**config.mk**
```make
export PLATFORM = ihp-sg13g2
export DESIGN_NAME = alu_iterative_exec
export DESIGN_NICKNAME = d
export VERILOG_FILES = /design/src/rtl/alu_pkg.sv /design/src/rtl/alu_single_op.sv /design/src/rtl/alu_iterative_exec.sv
export SDC_FILE = /design/constraint.sdc
export NUM_CORES = 1
export LEC_CHECK = 0
export ABC_AREA = 1
export BUFFER_PORTS_ARGS = -buffer_cell sg13g2_buf_2
export CAP_MARGIN = 15
export CORE_MARGIN = 20
export CORE_UTILIZATION = 55
export DETAILED_ROUTE_END_ITERATION = 6
export PLACE_DENSITY_LB_ADDON = 0.1
export SLEW_MARGIN = 20
export SYNTH_ARGS = -nofsm -noshare
export SYNTH_HDL_FRONTEND = slang
export SYNTH_SLANG_ARGS = --single-unit
```
**constraint.sdc**
```tcl
create_clock -name in_clk -period 3.35 [get_ports in_clk]
set_clock_uncertainty 0.1 [all_clocks]
set_input_delay 0.1675 -clock in_clk [delete_from_list [all_inputs] [get_ports in_clk]]
set_output_delay 0.1675 -clock in_clk [all_outputs]
set_load 0.005 [all_outputs]
```
**src/rtl/alu_pkg.sv**
```systemverilog
// Shared ALU op codes and execute-stage state encoding.
// Used by the ALU decoder and by alu_iterative_exec.
package alu_pkg;

    localparam logic [2:0] ALU_ADD  = 3'b000;
    localparam logic [2:0] ALU_SLL  = 3'b001;
    localparam logic [2:0] ALU_SLT  = 3'b010;
    localparam logic [2:0] ALU_SLTU = 3'b011;
    localparam logic [2:0] ALU_XOR  = 3'b100;
    localparam logic [2:0] ALU_SR   = 3'b101;
    localparam logic [2:0] ALU_OR   = 3'b110;
    localparam logic [2:0] ALU_AND  = 3'b111;

    typedef enum logic [1:0] {
        IDLE  = 2'd0,
        SHIFT = 2'd1,
        DONE  = 2'd2
    } alu_state_t;

    function automatic logic is_shift_op(input logic [2:0] op);
        return (op == ALU_SLL) || (op == ALU_SR);
    endfunction

endpackage

```
**src/rtl/alu_single_op.sv**
```systemverilog
// Combinational single-cycle ALU result for all non-shift ops.
// Shift codes return zero; the caller supplies shift results.
module alu_single_op
    import alu_pkg::*;
#(
    parameter int WIDTH = 32
) (
    input  logic [2:0]       op,
    input  logic             funct,
    input  logic [WIDTH-1:0] a,
    input  logic [WIDTH-1:0] b,
    output logic [WIDTH-1:0] result
);

    logic lt_s;
    logic lt_u;

    assign lt_s = $signed(a) < $signed(b);
    assign lt_u = a < b;

    always_comb begin
        result = '0;
        unique case (op)
            ALU_ADD:  result = funct ? (a - b) : (a + b);
            ALU_SLT:  result = {{(WIDTH-1){1'b0}}, lt_s};
            ALU_SLTU: result = {{(WIDTH-1){1'b0}}, lt_u};
            ALU_XOR:  result = a ^ b;
            ALU_OR:   result = a | b;
            ALU_AND:  result = a & b;
            default:  result = '0;
        endcase
    end

endmodule

```
**src/rtl/alu_iterative_exec.sv**
```systemverilog
// Execute-stage ALU with valid/ready handshake; shifts run one bit per cycle.
// Define ALU_FAST_SHIFT_EN to use a single-cycle barrel shifter instead.
module alu_iterative_exec
    import alu_pkg::*;
#(
    parameter int WIDTH = 32,
    localparam int SHAMT_W = $clog2(WIDTH)
) (
    input  logic             in_clk,
    input  logic             in_rst,
    input  logic             in_valid,
    output logic             out_ready,
    input  logic [2:0]       in_alu_control,
    input  logic             in_funct_control,
    input  logic [WIDTH-1:0] in_a,
    input  logic [WIDTH-1:0] in_b,
    output logic             out_valid,
    input  logic             in_ready,
    output logic [WIDTH-1:0] out_result,
    output logic             out_zero,
    output logic             out_busy
);

    alu_state_t         state;
    alu_state_t         state_nxt;
    logic               accept;
    logic               is_shift;
    logic [SHAMT_W-1:0] shamt;
    logic [WIDTH-1:0]   single_res;
    logic [WIDTH-1:0]   result_nxt;
    logic               load_result;

    assign accept    = in_valid && out_ready;
    assign is_shift  = is_shift_op(in_alu_control);
    assign shamt     = in_b[SHAMT_W-1:0];
    assign out_ready = (state == IDLE);
    assign out_valid = (state == DONE);
    assign out_busy  = (state != IDLE);

    alu_single_op #(.WIDTH(WIDTH)) u_single (
        .op     (in_alu_control),
        .funct  (in_funct_control),
        .a      (in_a),
        .b      (in_b),
        .result (single_res)
    );

`ifdef ALU_FAST_SHIFT_EN
    logic [WIDTH-1:0] barrel_res;

    assign barrel_res = (in_alu_control == ALU_SLL) ? (in_a << shamt) :
                        in_funct_control ? WIDTH'($signed(in_a) >>> shamt) :
                        (in_a >> shamt);
`else
    logic [WIDTH-1:0]   work;
    logic [WIDTH-1:0]   work_step;
    logic [SHAMT_W-1:0] cnt;
    logic               op_left;
    logic               op_arith;
    logic               load_work;

    // SRA fill: the MSB of the working register keeps the captured sign bit
    assign work_step = op_left ? {work[WIDTH-2:0], 1'b0} :
                       {op_arith & work[WIDTH-1], work[WIDTH-1:1]};
`endif

    always_ff @(posedge in_clk or posedge in_rst) begin
        if (in_rst) begin
            state <= IDLE;
        end else begin
            state <= state_nxt;
        end
    end

    always_comb begin
        state_nxt   = state;
        load_result = 1'b0;
        result_nxt  = single_res;
`ifndef ALU_FAST_SHIFT_EN
        load_work   = 1'b0;
`endif
        unique case (state)
            IDLE: begin
                if (accept) begin
`ifdef ALU_FAST_SHIFT_EN
                    state_nxt   = DONE;
                    load_result = 1'b1;
                    if (is_shift) result_nxt = barrel_res;
`else
                    if (is_shift && shamt != '0) begin
                        state_nxt = SHIFT;
                        load_work = 1'b1;
                    end else begin
                        state_nxt   = DONE;
                        load_result = 1'b1;
                        if (is_shift) result_nxt = in_a;
                    end
`endif
                end
            end
`ifndef ALU_FAST_SHIFT_EN
            SHIFT: begin
                if (cnt == SHAMT_W'(1)) begin
                    state_nxt   = DONE;
                    load_result = 1'b1;
                    result_nxt  = work_step;
                end
            end
`endif
            DONE: begin
                if (in_ready) state_nxt = IDLE;
            end
            default: state_nxt = IDLE;
        endcase
    end

    always_ff @(posedge in_clk or posedge in_rst) begin
        if (in_rst) begin
            out_result <= '0;
            out_zero   <= 1'b0;
        end else if (load_result) begin
            out_result <= result_nxt;
            out_zero   <= (result_nxt == '0);
        end
    end

`ifndef ALU_FAST_SHIFT_EN
    always_ff @(posedge in_clk or posedge in_rst) begin
        if (in_rst) begin
            work     <= '0;
            cnt      <= '0;
            op_left  <= 1'b0;
            op_arith <= 1'b0;
        end else if (load_work) begin
            work     <= in_a;
            cnt      <= shamt;
            op_left  <= (in_alu_control == ALU_SLL);
            op_arith <= in_funct_control;
        end else if (state == SHIFT) begin
            work <= work_step;
            cnt  <= cnt - SHAMT_W'(1);
        end
    end
`endif

endmodule

```
==> flow_metrics.tcl, run 1 <==
set metrics [dict create \
    setup_viol 0 \
    post_cts.repair.setup_buffers 0 \
    antenna_left 0 \
    yosysMostFrequentCell "nand2_1" \
    die_w_um 204 \
    avgSynthCellArea_sq_um 10.8 \
    globalRouteOverflowTotal 0 \
    hold_path.class "in -> reg" \
    area_growth_pct 12.2 \
    use_metal3_pct 20.5 \
    fin_crit_ns 3.05 \
    placed_cells_incl_taps 1510 \
    die-area_sq_um 41700 \
    finalMaxSlewViolations 0 \
    antenna_found_initial 0 \
    netlist_area_sq_um 14800 \
    rsz0062_at_grt "no" \
    ioPinCount 108 \
    drt-metal2-wl_um 17300 \
    wl_metal3_um 18000 \
    synthCells 1373 \
    dr_wl_metal4_um 1870 \
    start_util_pct 57.0 \
    drv_fanout 1 \
    hpwl_um 31000 \
    crit_fanout 3 \
    cts_buffer_depth 2 \
    cts_resized 0 \
    metal2_usage_pct 27.6 \
    synth_area_leader_cell "dfrbpq_1" \
    place.gp.congestion 0.526 \
    violations "max-fanout violations" \
    cp_slowest_cell "dlygate4sd3_1" \
    die_y_um 204 \
    port-buffer-count 107 \
    slew_headroom_pct 84.4 \
    cts_buffers 17 \
    drt_iter0_markers 497 \
    viasPerCell 6.07 \
    cts_tree "built" \
    hold_buffers 4 \
    synthFlopType "dfrbpq_1" \
    grt_max_degree 17 \
    via_count 9322 \
    p_leak_nw 654 \
    nWellTaps 0 \
    track_usage_pct 11.9 \
    nFillCells 1524 \
    worst_slew_pin_slew_ns 0.390 \
    cp_common_cell "nand2_2" \
    crit_path_start_kind "input pin" \
    path_class "in -> reg" \
    wl_per_cell_um 24.2 \
    first_pass_iters 5 \
    diodes 0 \
    final_nets 1605 \
    max_freq_ghz 0.328 \
    rows 42 \
    clk_pin_slew_ns 0.03 \
    synth_commonest_cells "nand2_1, nor2_1, inv_1" \
    drive_gt1_share_pct 19.2 \
    finalCritPeriodShare_pct 90.9 \
    route.detailed.drc 0 \
    clock-sinks 74 \
    synth_cell_type_count 35 \
    setup_tns_ns 0 \
    p_per_area_nw_per_um2 286 \
    cts_root_buf "buf_8" \
    synth.yosys.warnings 1 \
    required_ns 3.43 \
    busiest_layer "Metal2" \
    outcome "finished with violations" \
    cap_violations 0 \
    globalRoutemetal4Util_pct 0.169 \
    crit_path_max_incr_delay_ns 0.35 \
    first_global_vias 9131 \
    ys_seq_area_share_pct 24.5 \
    ys_top_cells_by_area "dfrbpq_1, nand2_1, nor2_1, nand2_2, a21oi_1" \
    cp.arrival_ns 3.13 \
    hold_violations 0 \
    core_area_sq_um 26000 \
    totalWireLength_um 37300 \
    end_kind "flop" \
    fin_cells 1537 \
    synth_top_cell_area_share_pct 24.5 \
    syn-num-nets 1445 \
    htree_levels 4 \
    synth-seq-cells 74 \
    vdd_drop_max_mv 9.68 \
    clk_latency_ns 0.30 \
    grt_pass1_wl_um 58300 \
]
## where the power goes
group          switching [mW]  internal, mW  total [mW]
registers               0.153          1.77        1.92
logic                    1.16         0.651        1.81
clock network           0.307         0.719        1.03
## flip-flops by register name, indices dropped and copies added, names as in the netlist
register    cells
work           32
op_left         1
out_zero        1
op_arith        1
state           2
cnt             5
out_result     32
## stage by stage
| step | power (mW) | hold slack (ns) | utilization (%) | worst slack [ns] | cell area, sq um |
|---|---|---|---|---|---|
| floorplan | 3.12 | 0.167 | - | 0.884 | 14800 |
| global placement | 3.67 | 0.193 | 60.7 | 0.441 | 15800 |
| detailed placement | 3.69 | 0.192 | 60.7 | 0.431 | 15800 |
| CTS | 4.74 | 0.000607 | 64.0 | 0.358 | 16600 |
| global route | 5.02 | 0.0133 | 64.0 | 0.00415 | 16600 |
| finish | 4.76 | 0.0107 | 64.0 | 0.304 | 16600 |
## critical path: cells and delay by family
family | cells | cell delay [ns]
and+or+nand+nor | 32 | 2.10
AOI/OAI and AO/OA | 3 | 0.32
buffers and inverters | 3 | 0.53
## metal layers
metal,part of all wire [%],up-vias
Metal5,0.25,-
Metal4,5.0,9
Metal3,48,320
Metal2,46,4179
Metal1,-,4814
## worst paths after layout
kind | startpoint | endpoint | slack [ns] | cells after the start
min reg2reg | out_result[0] | out_result[0] | 0.20 | 2
min in group asynchronous | in_rst | out_result[8] | 0.15 | 2
max reg2reg | state[1] | out_zero | 0.37 | 27
max in group asynchronous | in_rst | work[29] | 2.17 | 5
max | in_b[4] | out_zero | 0.30 | 38
min | in_a[18] | work[18] | 0.01 | 3
## logic make-up (layout without fill, tap and decap cells)
logic type / after synthesis / after routing / share of synthesized area, %
flip-flops: 74 / 74 / 24.5
AND/OR/NAND/NOR: 769 / 769 / 43.3
buffers and inverters: 230 / 394 / 11.3
XOR/XNOR: 5 / 5 / 0.490
AO/OA/AOI/OAI: 284 / 284 / 19.1
multiplexers: 11 / 11 / 1.36
## final cells by class
cell class,count,area [sq um],share of cell area [%]
Timing Repair Buffer,194,1640,9.86
Inverter,177,1050,6.34
Sequential cell,74,3630,21.8
Clock buffer,17,749,4.51
Clock inverter,6,32.7,0.196
Multi-Input combinational cell,1069,9520,57.3
## cells in the final DEF, fill, tap and decap left out, types with 10 or more instances in the layout
| master | Yosys | final |
|---|---|---|
| nand2_1 | 274 | 274 |
| nor2_1 | 215 | 215 |
| inv_1 | 157 | 163 |
| buf_2 | 4 | 107 |
| a21oi_1 | 105 | 105 |
| nand2_2 | 100 | 100 |
| o21ai_1 | 93 | 93 |
| nand3_1 | 92 | 92 |
| buf_1 | 33 | 83 |
| dfrbpq_1 | 74 | 74 |
| a22oi_1 | 56 | 56 |
| nor2_2 | 28 | 28 |
| a221oi_1 | 20 | 20 |
| nand2b_1 | 18 | 18 |
| nor2b_1 | 17 | 17 |
| buf_16 | 0 | 16 |
| inv_2 | 13 | 13 |
| nor2b_2 | 10 | 10 |
| mux2_1 | 10 | 10 |
Note: power is estimated with default switching activity, not from simulation.
==> run 2, diff against run 1 <==
- CORE_UTILIZATION: 55 -> 61
- GPL_ROUTABILITY_DRIVEN: unset -> 0
==> run 2 against run 1 <==
Net effect:
- the run still ends with max-fanout violations unresolved
- critical path depth shrank 8
- sequential power is essentially flat
- register-to-register slack lost 0.02 ns
- critical path type is now reg -> reg
- largest power group unchanged
==> flow_metrics.tcl, run 2 (synthesized netlist as in run 1, its figures left out) <==
set metrics [dict create \
    globalRouteOverflowTotal 0 \
    hpwl_um 31200 \
    cp_common_cell "nand3_1" \
    crit_fanout 8 \
    nWellTaps 0 \
    die_y_um 196 \
    cts_buffer_depth 2 \
    vdd_drop_max_mv 16.7 \
    utilization_pct 70.5 \
    finalCritPeriodShare_pct 89.5 \
    seqPwrFrac_pct 40.2 \
    seq_area_sq_um 3630 \
    diodes 0 \
    violations "max-fanout violations" \
    setup_tns_ns 0 \
    clock-sinks 74 \
    p_per_area_nw_per_um2 288 \
    cp_slowest_cell "buf_1" \
    final_nets 1600 \
    antenna_left 0 \
    clk_latency_ns 0.30 \
    die_w_um 196 \
    viasPerCell 6.25 \
    cts_buffers 17 \
    via_count 9568 \
    end_kind "flop" \
    track_usage_pct 13.0 \
    port-buffer-count 107 \
    layout_commonest_cell "nand2_1" \
    grt_pass1_wl_um 59000 \
    htree_levels 4 \
    top_regs "out_result (32), work (32), cnt (5)" \
    nFillCells 1304 \
    comb_power_share_pct 38.3 \
    cap_violations 0 \
    clock_power_share_pct 21.5 \
    finalMaxSlewViolations 0 \
    rows 40 \
    hold_path.class "in -> reg" \
    first_pass_iters 5 \
    crit_family "simple AND/OR/NAND/NOR gates" \
    p_int_mw 3.14 \
    wl_per_cell_um 24.8 \
    crit_path_start_kind "flop" \
    multi_input_area_sq_um 9520 \
    clk_pin_slew_ns 0.03 \
    path_class "reg -> reg" \
    area_growth_pct 11.8 \
    drive_gt1_share_pct 19.3 \
    finalInstanceArea_sq_um 16600 \
    cts_tree "built" \
    worst_slew_pin_slew_ns 0.385 \
    required_ns 3.43 \
    crit_path_max_incr_delay_ns 0.22 \
    die-area_sq_um 38400 \
    drt_iter0_markers 699 \
    cts_resized 0 \
    path_buf_inv 3 \
    swShare_pct 34.4 \
    totalWireLength_um 37900 \
    fin_crit_ns 3.00 \
    drv_fanout 1 \
    hold_violations 0 \
    cts_root_buf "buf_8" \
    ioPinCount 108 \
    p_leak_nw 511 \
    post_dp_cell_area_sq_um 15800 \
    cp.arrival_ns 3.07 \
    setup_viol 0 \
    route.detailed.drc 0 \
    final_cell_mix "nand2_1, nor2_1, inv_1, buf_2, a21oi_1" \
    first_global_vias 9043 \
    grt_max_degree 17 \
    core_area_sq_um 23500 \
    rsz0062_at_grt "no" \
    start_util_pct 63.0 \
    max_freq_ghz 0.334 \
    p_switching_mw 1.64 \
    antenna_found_initial 0 \
    outcome "finished with violations" \
    slew_headroom_pct 84.6 \
]
run 2: area by class of cell:
class | count | share of cell area [%]
Inverter | 177 | 6.36
Clock buffer | 17 | 4.52
Sequential cell | 74 | 21.9
Multi-Input combinational cell | 1069 | 57.5
Timing Repair Buffer | 189 | 9.56
Clock inverter | 6 | 0.197
run 2: path summary, 6_finish.rpt:
kind	start	to	slack, ns	cells past startpoint
worst max-delay path	state[1]	out_zero	0.35	30
worst min-delay path	in_a[14]	work[14]	0.02	3
worst max register to register	state[1]	out_zero	0.35	30
worst min register to register	out_result[1]	out_result[1]	0.19	2
max in group asynchronous	in_rst	work[22]	2.28	5
min in group asynchronous	in_rst	out_result[5]	0.11	2
run 2: power groups by stage:
stage / clock network (mW) / registers, mW / logic [mW]
5_1_grt: 1.07 / 1.95 / 2.02
4_1_cts: 1.03 / 1.92 / 1.80
6_report: 1.03 / 1.92 / 1.83
2_1_floorplan: 0 / 1.89 / 1.23
3_3_place_gp: 0 / 1.92 / 1.77
3_5_place_dp: 0 / 1.93 / 1.78
run 2: per-stage QoR:
step                hold slack [ns]  power [mW]  setup slack, ns  std cells
floorplan                     0.167        3.12            0.884       1373
global route                 0.0128        5.03           0.0857       1532
finish                       0.0162        4.78            0.352       1532
global placement              0.193        3.69            0.345       1507
CTS                         0.00755        4.75            0.423       1531
detailed placement            0.186        3.71            0.349       1507
run 2: routing by layer:
layer / vias to the layer above / GRT usage (%) / wire length [um]
Metal3: 437 / 22.2 / 18100
Metal2: 4300 / 30.7 / 17200
Metal4: 15 / 0.150 / 2540
Metal1: 4816 / - / -
Metal5: - / 0 / 127
run 2: timing repair:
action / in CTS / in global routing
hold endpoints to repair: 1 / 1
setup buffers: 0 / 0
hold buffers: 1 / 1
run 2: worst min-delay path: cells and delay by family:
family,cells,cell delay [ns]
AO/OA/AOI/OAI,1,0.08
AND/OR/NAND/NOR,1,0.05
buffers and inverters,1,0.08
==> run 3, diff against run 2 <==
- CORE_UTILIZATION: 61 -> 55
- SKIP_LAST_GASP: unset -> 1
- SYNTH_HIERARCHICAL: unset -> 1
- clock period: 3.35 -> 2.6 ns (I/O delays scaled with it)
==> run 3 against run 2 <==
Net effect:
- the flow still finishes with violations (max-fanout violations)
- first-iteration DRC count shrank 26%
- critical path depth grew 10
- highest routed layer unchanged
- via count shrank 0.25%
- area after synthesis decreased by 2.5%
==> flow_metrics.tcl, run 3 <==
set metrics [dict create \
    drv_fanout 1 \
    track_usage_pct 11.9 \
    synth.yosys.warnings 4 \
    vdd_drop_max_mv 4.23 \
    finalCritPeriodShare_pct 99.9 \
    crit_fanout 3 \
    required_ns 2.68 \
    reg2reg_slack_ns 0.53 \
    cts_buffer_depth 2 \
    clock-sinks 74 \
    htree_levels 4 \
    path_class "in -> reg" \
    rsz0062_at_grt "yes" \
    avgSynthCellArea_sq_um 10.6 \
    synth-seq-cells 74 \
    outcome "finished with violations" \
    synth_top_cell_area_share_pct 25.1 \
    max_freq_ghz 0.385 \
    wl_per_cell_um 22.1 \
    synth_comb_area_leader "simple AND/OR/NAND/NOR gates" \
    synthFlopType "dfrbpq_1" \
    comb_power_share_pct 34.9 \
    area_growth_pct 22.6 \
    seq_area_sq_um 3630 \
    syn-num-nets 1433 \
    dp_slack_ns -0.272 \
    synth_xor_area_share_pct 0.703 \
    cts_root_buf "buf_8" \
    timing.rr.end "out_zero" \
    placed_cells_incl_taps 1626 \
    die_w_um 202 \
    rr_worst_depth 15 \
    start_util_pct 56.3 \
    globalRouteOverflowTotal 0 \
    timing.rr.start "state[0]" \
    first_pass_iters 5 \
    multi_input_area_sq_um 9330 \
    ys_seq_area_share_pct 25.1 \
    nWellTaps 0 \
    crit_path_start_kind "input pin" \
    yosysMostFrequentCell "nand2_1" \
    synth_commonest_cells "nand2_1, nor2_1, inv_1" \
    synthMuxAreaShare_pct 0.879 \
    violations "max-fanout violations" \
    cap_violations 0 \
    route.detailed.drc 0 \
    crit_family "simple AND/OR/NAND/NOR gates" \
    hold_start "in_a[15]" \
    fin_cells 1677 \
    cp.arrival_ns 2.67 \
    crit_path_max_incr_delay_ns 0.14 \
    clk_pin_slew_ns 0.03 \
    final_nets 1745 \
    p_per_area_nw_per_um2 329 \
    hold_violations 0 \
    cp_common_cell "nand2_2" \
    grt_max_degree 17 \
    core_area_sq_um 25700 \
    fin_crit_ns 2.60 \
    cp_slowest_cell "nand3b_1" \
    viasPerCell 5.69 \
    drive_gt1_share_pct 17.7 \
    finalInstanceArea_sq_um 17700 \
    setup_tns_ns 0 \
    die-area_sq_um 40800 \
    p_switching_mw 1.79 \
    post_dp_cell_area_sq_um 16400 \
    setup_viol 0 \
    antenna_left 0 \
    seqPwrFrac_pct 42.6 \
    finalPower_mw 5.83 \
    p_leak_nw 584 \
    ys_top_cells_by_area "dfrbpq_1, nand2_1, nor2_1, a21oi_1, o21ai_1" \
    synth_simple_gate_area_share_pct 43.4 \
    totalWireLength_um 37100 \
    antenna_found_initial 0 \
    cts_tree "built" \
    clk_latency_ns 0.29 \
    path_buf_inv 4 \
    hold_path.class "in -> reg" \
    nFillCells 1453 \
    p_int_mw 4.04 \
    drt_iter0_markers 520 \
    top_regs "out_result (32), work (32), cnt (5)" \
    swShare_pct 30.7 \
    hpwl_um 30300 \
    via_count 9544 \
    grt_pass1_wl_um 58100 \
    synth_area_leader_cell "dfrbpq_1" \
    rows 42 \
    hold_path_depth 3 \
    finalMaxSlewViolations 0 \
    ioPinCount 108 \
    first_global_vias 9390 \
    clock_power_share_pct 22.5 \
    netlist_area_sq_um 14400 \
    setup_slack_ns 0.00214 \
    end_kind "flop" \
    final_cell_mix "nand2_1, buf_1, nor2_1, inv_1, a21oi_1" \
    port-buffer-count 107 \
    layout_commonest_cell "nand2_1" \
    synth_cell_type_count 33 \
    diodes 0 \
    worst_slew_pin_slew_ns 0.434 \
    holdPathEnd "work[15]" \
    cts_buffers 17 \
    synthCells 1361 \
    synth_compound_area_share_pct 18.9 \
    die_y_um 202 \
    slew_headroom_pct 82.7 \
]
==> run 3: cell types whose count changed after synthesis, moves of 12 or more <==
cell      delta
nor2b_1     +17
nand4_1     +14
a22oi_1     -24
nand2_2     -33
nand3_1     -30
a221oi_1    -12
nand2_1     +25
o21ai_1     +18
a21oi_1     +25
nor2_1      -29
==> run 3: stage by stage <==
| step | util [%] | hold slack [ns] |
|---|---|---|
| CTS | 68.1 | 0.00519 |
| global route | 69.0 | 0.00672 |
| finish | 69.0 | 0.0169 |
| detailed placement | 63.7 | 0.193 |
| global placement | 63.7 | 0.193 |
| floorplan | - | 0.102 |
==> run 3: per-layer routing <==
metal	wire length [um]	global-route usage [%]	vias up	share of wire, %
Metal3	18000	20.9	234	48
Metal5	18	0	-	0.049
Metal2	17700	27.3	4264	48
Metal4	1400	0.237	3	3.8
Metal1	-	-	5043	-
==> run 3: power groups by stage <==
stage | combinational, mW | sequential (mW) | clock [mW]
final | 2.03 | 2.49 | 1.31
after global routing | 2.26 | 2.52 | 1.37
after CTS | 1.98 | 2.48 | 1.32
after detailed placement | 1.95 | 2.49 | 0
after global placement | 1.92 | 2.48 | 0
after floorplan | 1.26 | 2.46 | 0
==> run 3: cell type report <==
cell class                      count  share of cell area, %
Sequential cell                    74                   20.5
Clock inverter                      6                  0.184
Timing Repair Buffer              343                   16.6
Clock buffer                       17                   4.23
Inverter                          182                   5.83
Multi-Input combinational cell   1055                   52.7
==> run 3: cells by family (layout without fill, tap and decap cells) <==
family / after synthesis / after routing
AOI/OAI and AO/OA: 287 / 287
xor gates and xnor gates: 7 / 7
buffers and inverters: 232 / 548
DFF: 74 / 74
muxes: 7 / 7
and+or+nand+nor: 754 / 754
==> run 3: timing repair <==
item,in CTS,in global routing
gates resized for setup,0,39
endpoints found under the hold margin,20,0
setup endpoints to repair,0,9
setup buffers,0,10
hold buffers,20,0
==> run 3: worst reg2reg max path, stage delays in order, from the launching register on <==
cell and delay (ns):
dfrbpq_1 0.20, nor2_2 0.13, nand2_2 0.08, nor2b_2 0.20, nand2_2 0.18, nand2_2 0.12, buf_1 0.19, buf_1 0.16
nor2b_1 0.07, nor2_2 0.09, nand2_1 0.09, nor2_2 0.11, nand2_2 0.07, nor2_2 0.07, nand3_1 0.08, nand2_1 0.04
==> run 3: worst max path at each step <==
stage,from,endpoint,slack (ns),cells after the start
2_1_floorplan,in_a[4],out_zero,0.16,40
3_3_place_gp,in_b[1],out_zero,-0.23,42
3_5_place_dp,in_b[1],out_zero,-0.27,41
4_1_cts,in_a[12],out_zero,0.03,36
5_1_grt,in_b[1],out_zero,-0.23,40
6_report,in_b[0],out_zero,0.002,40
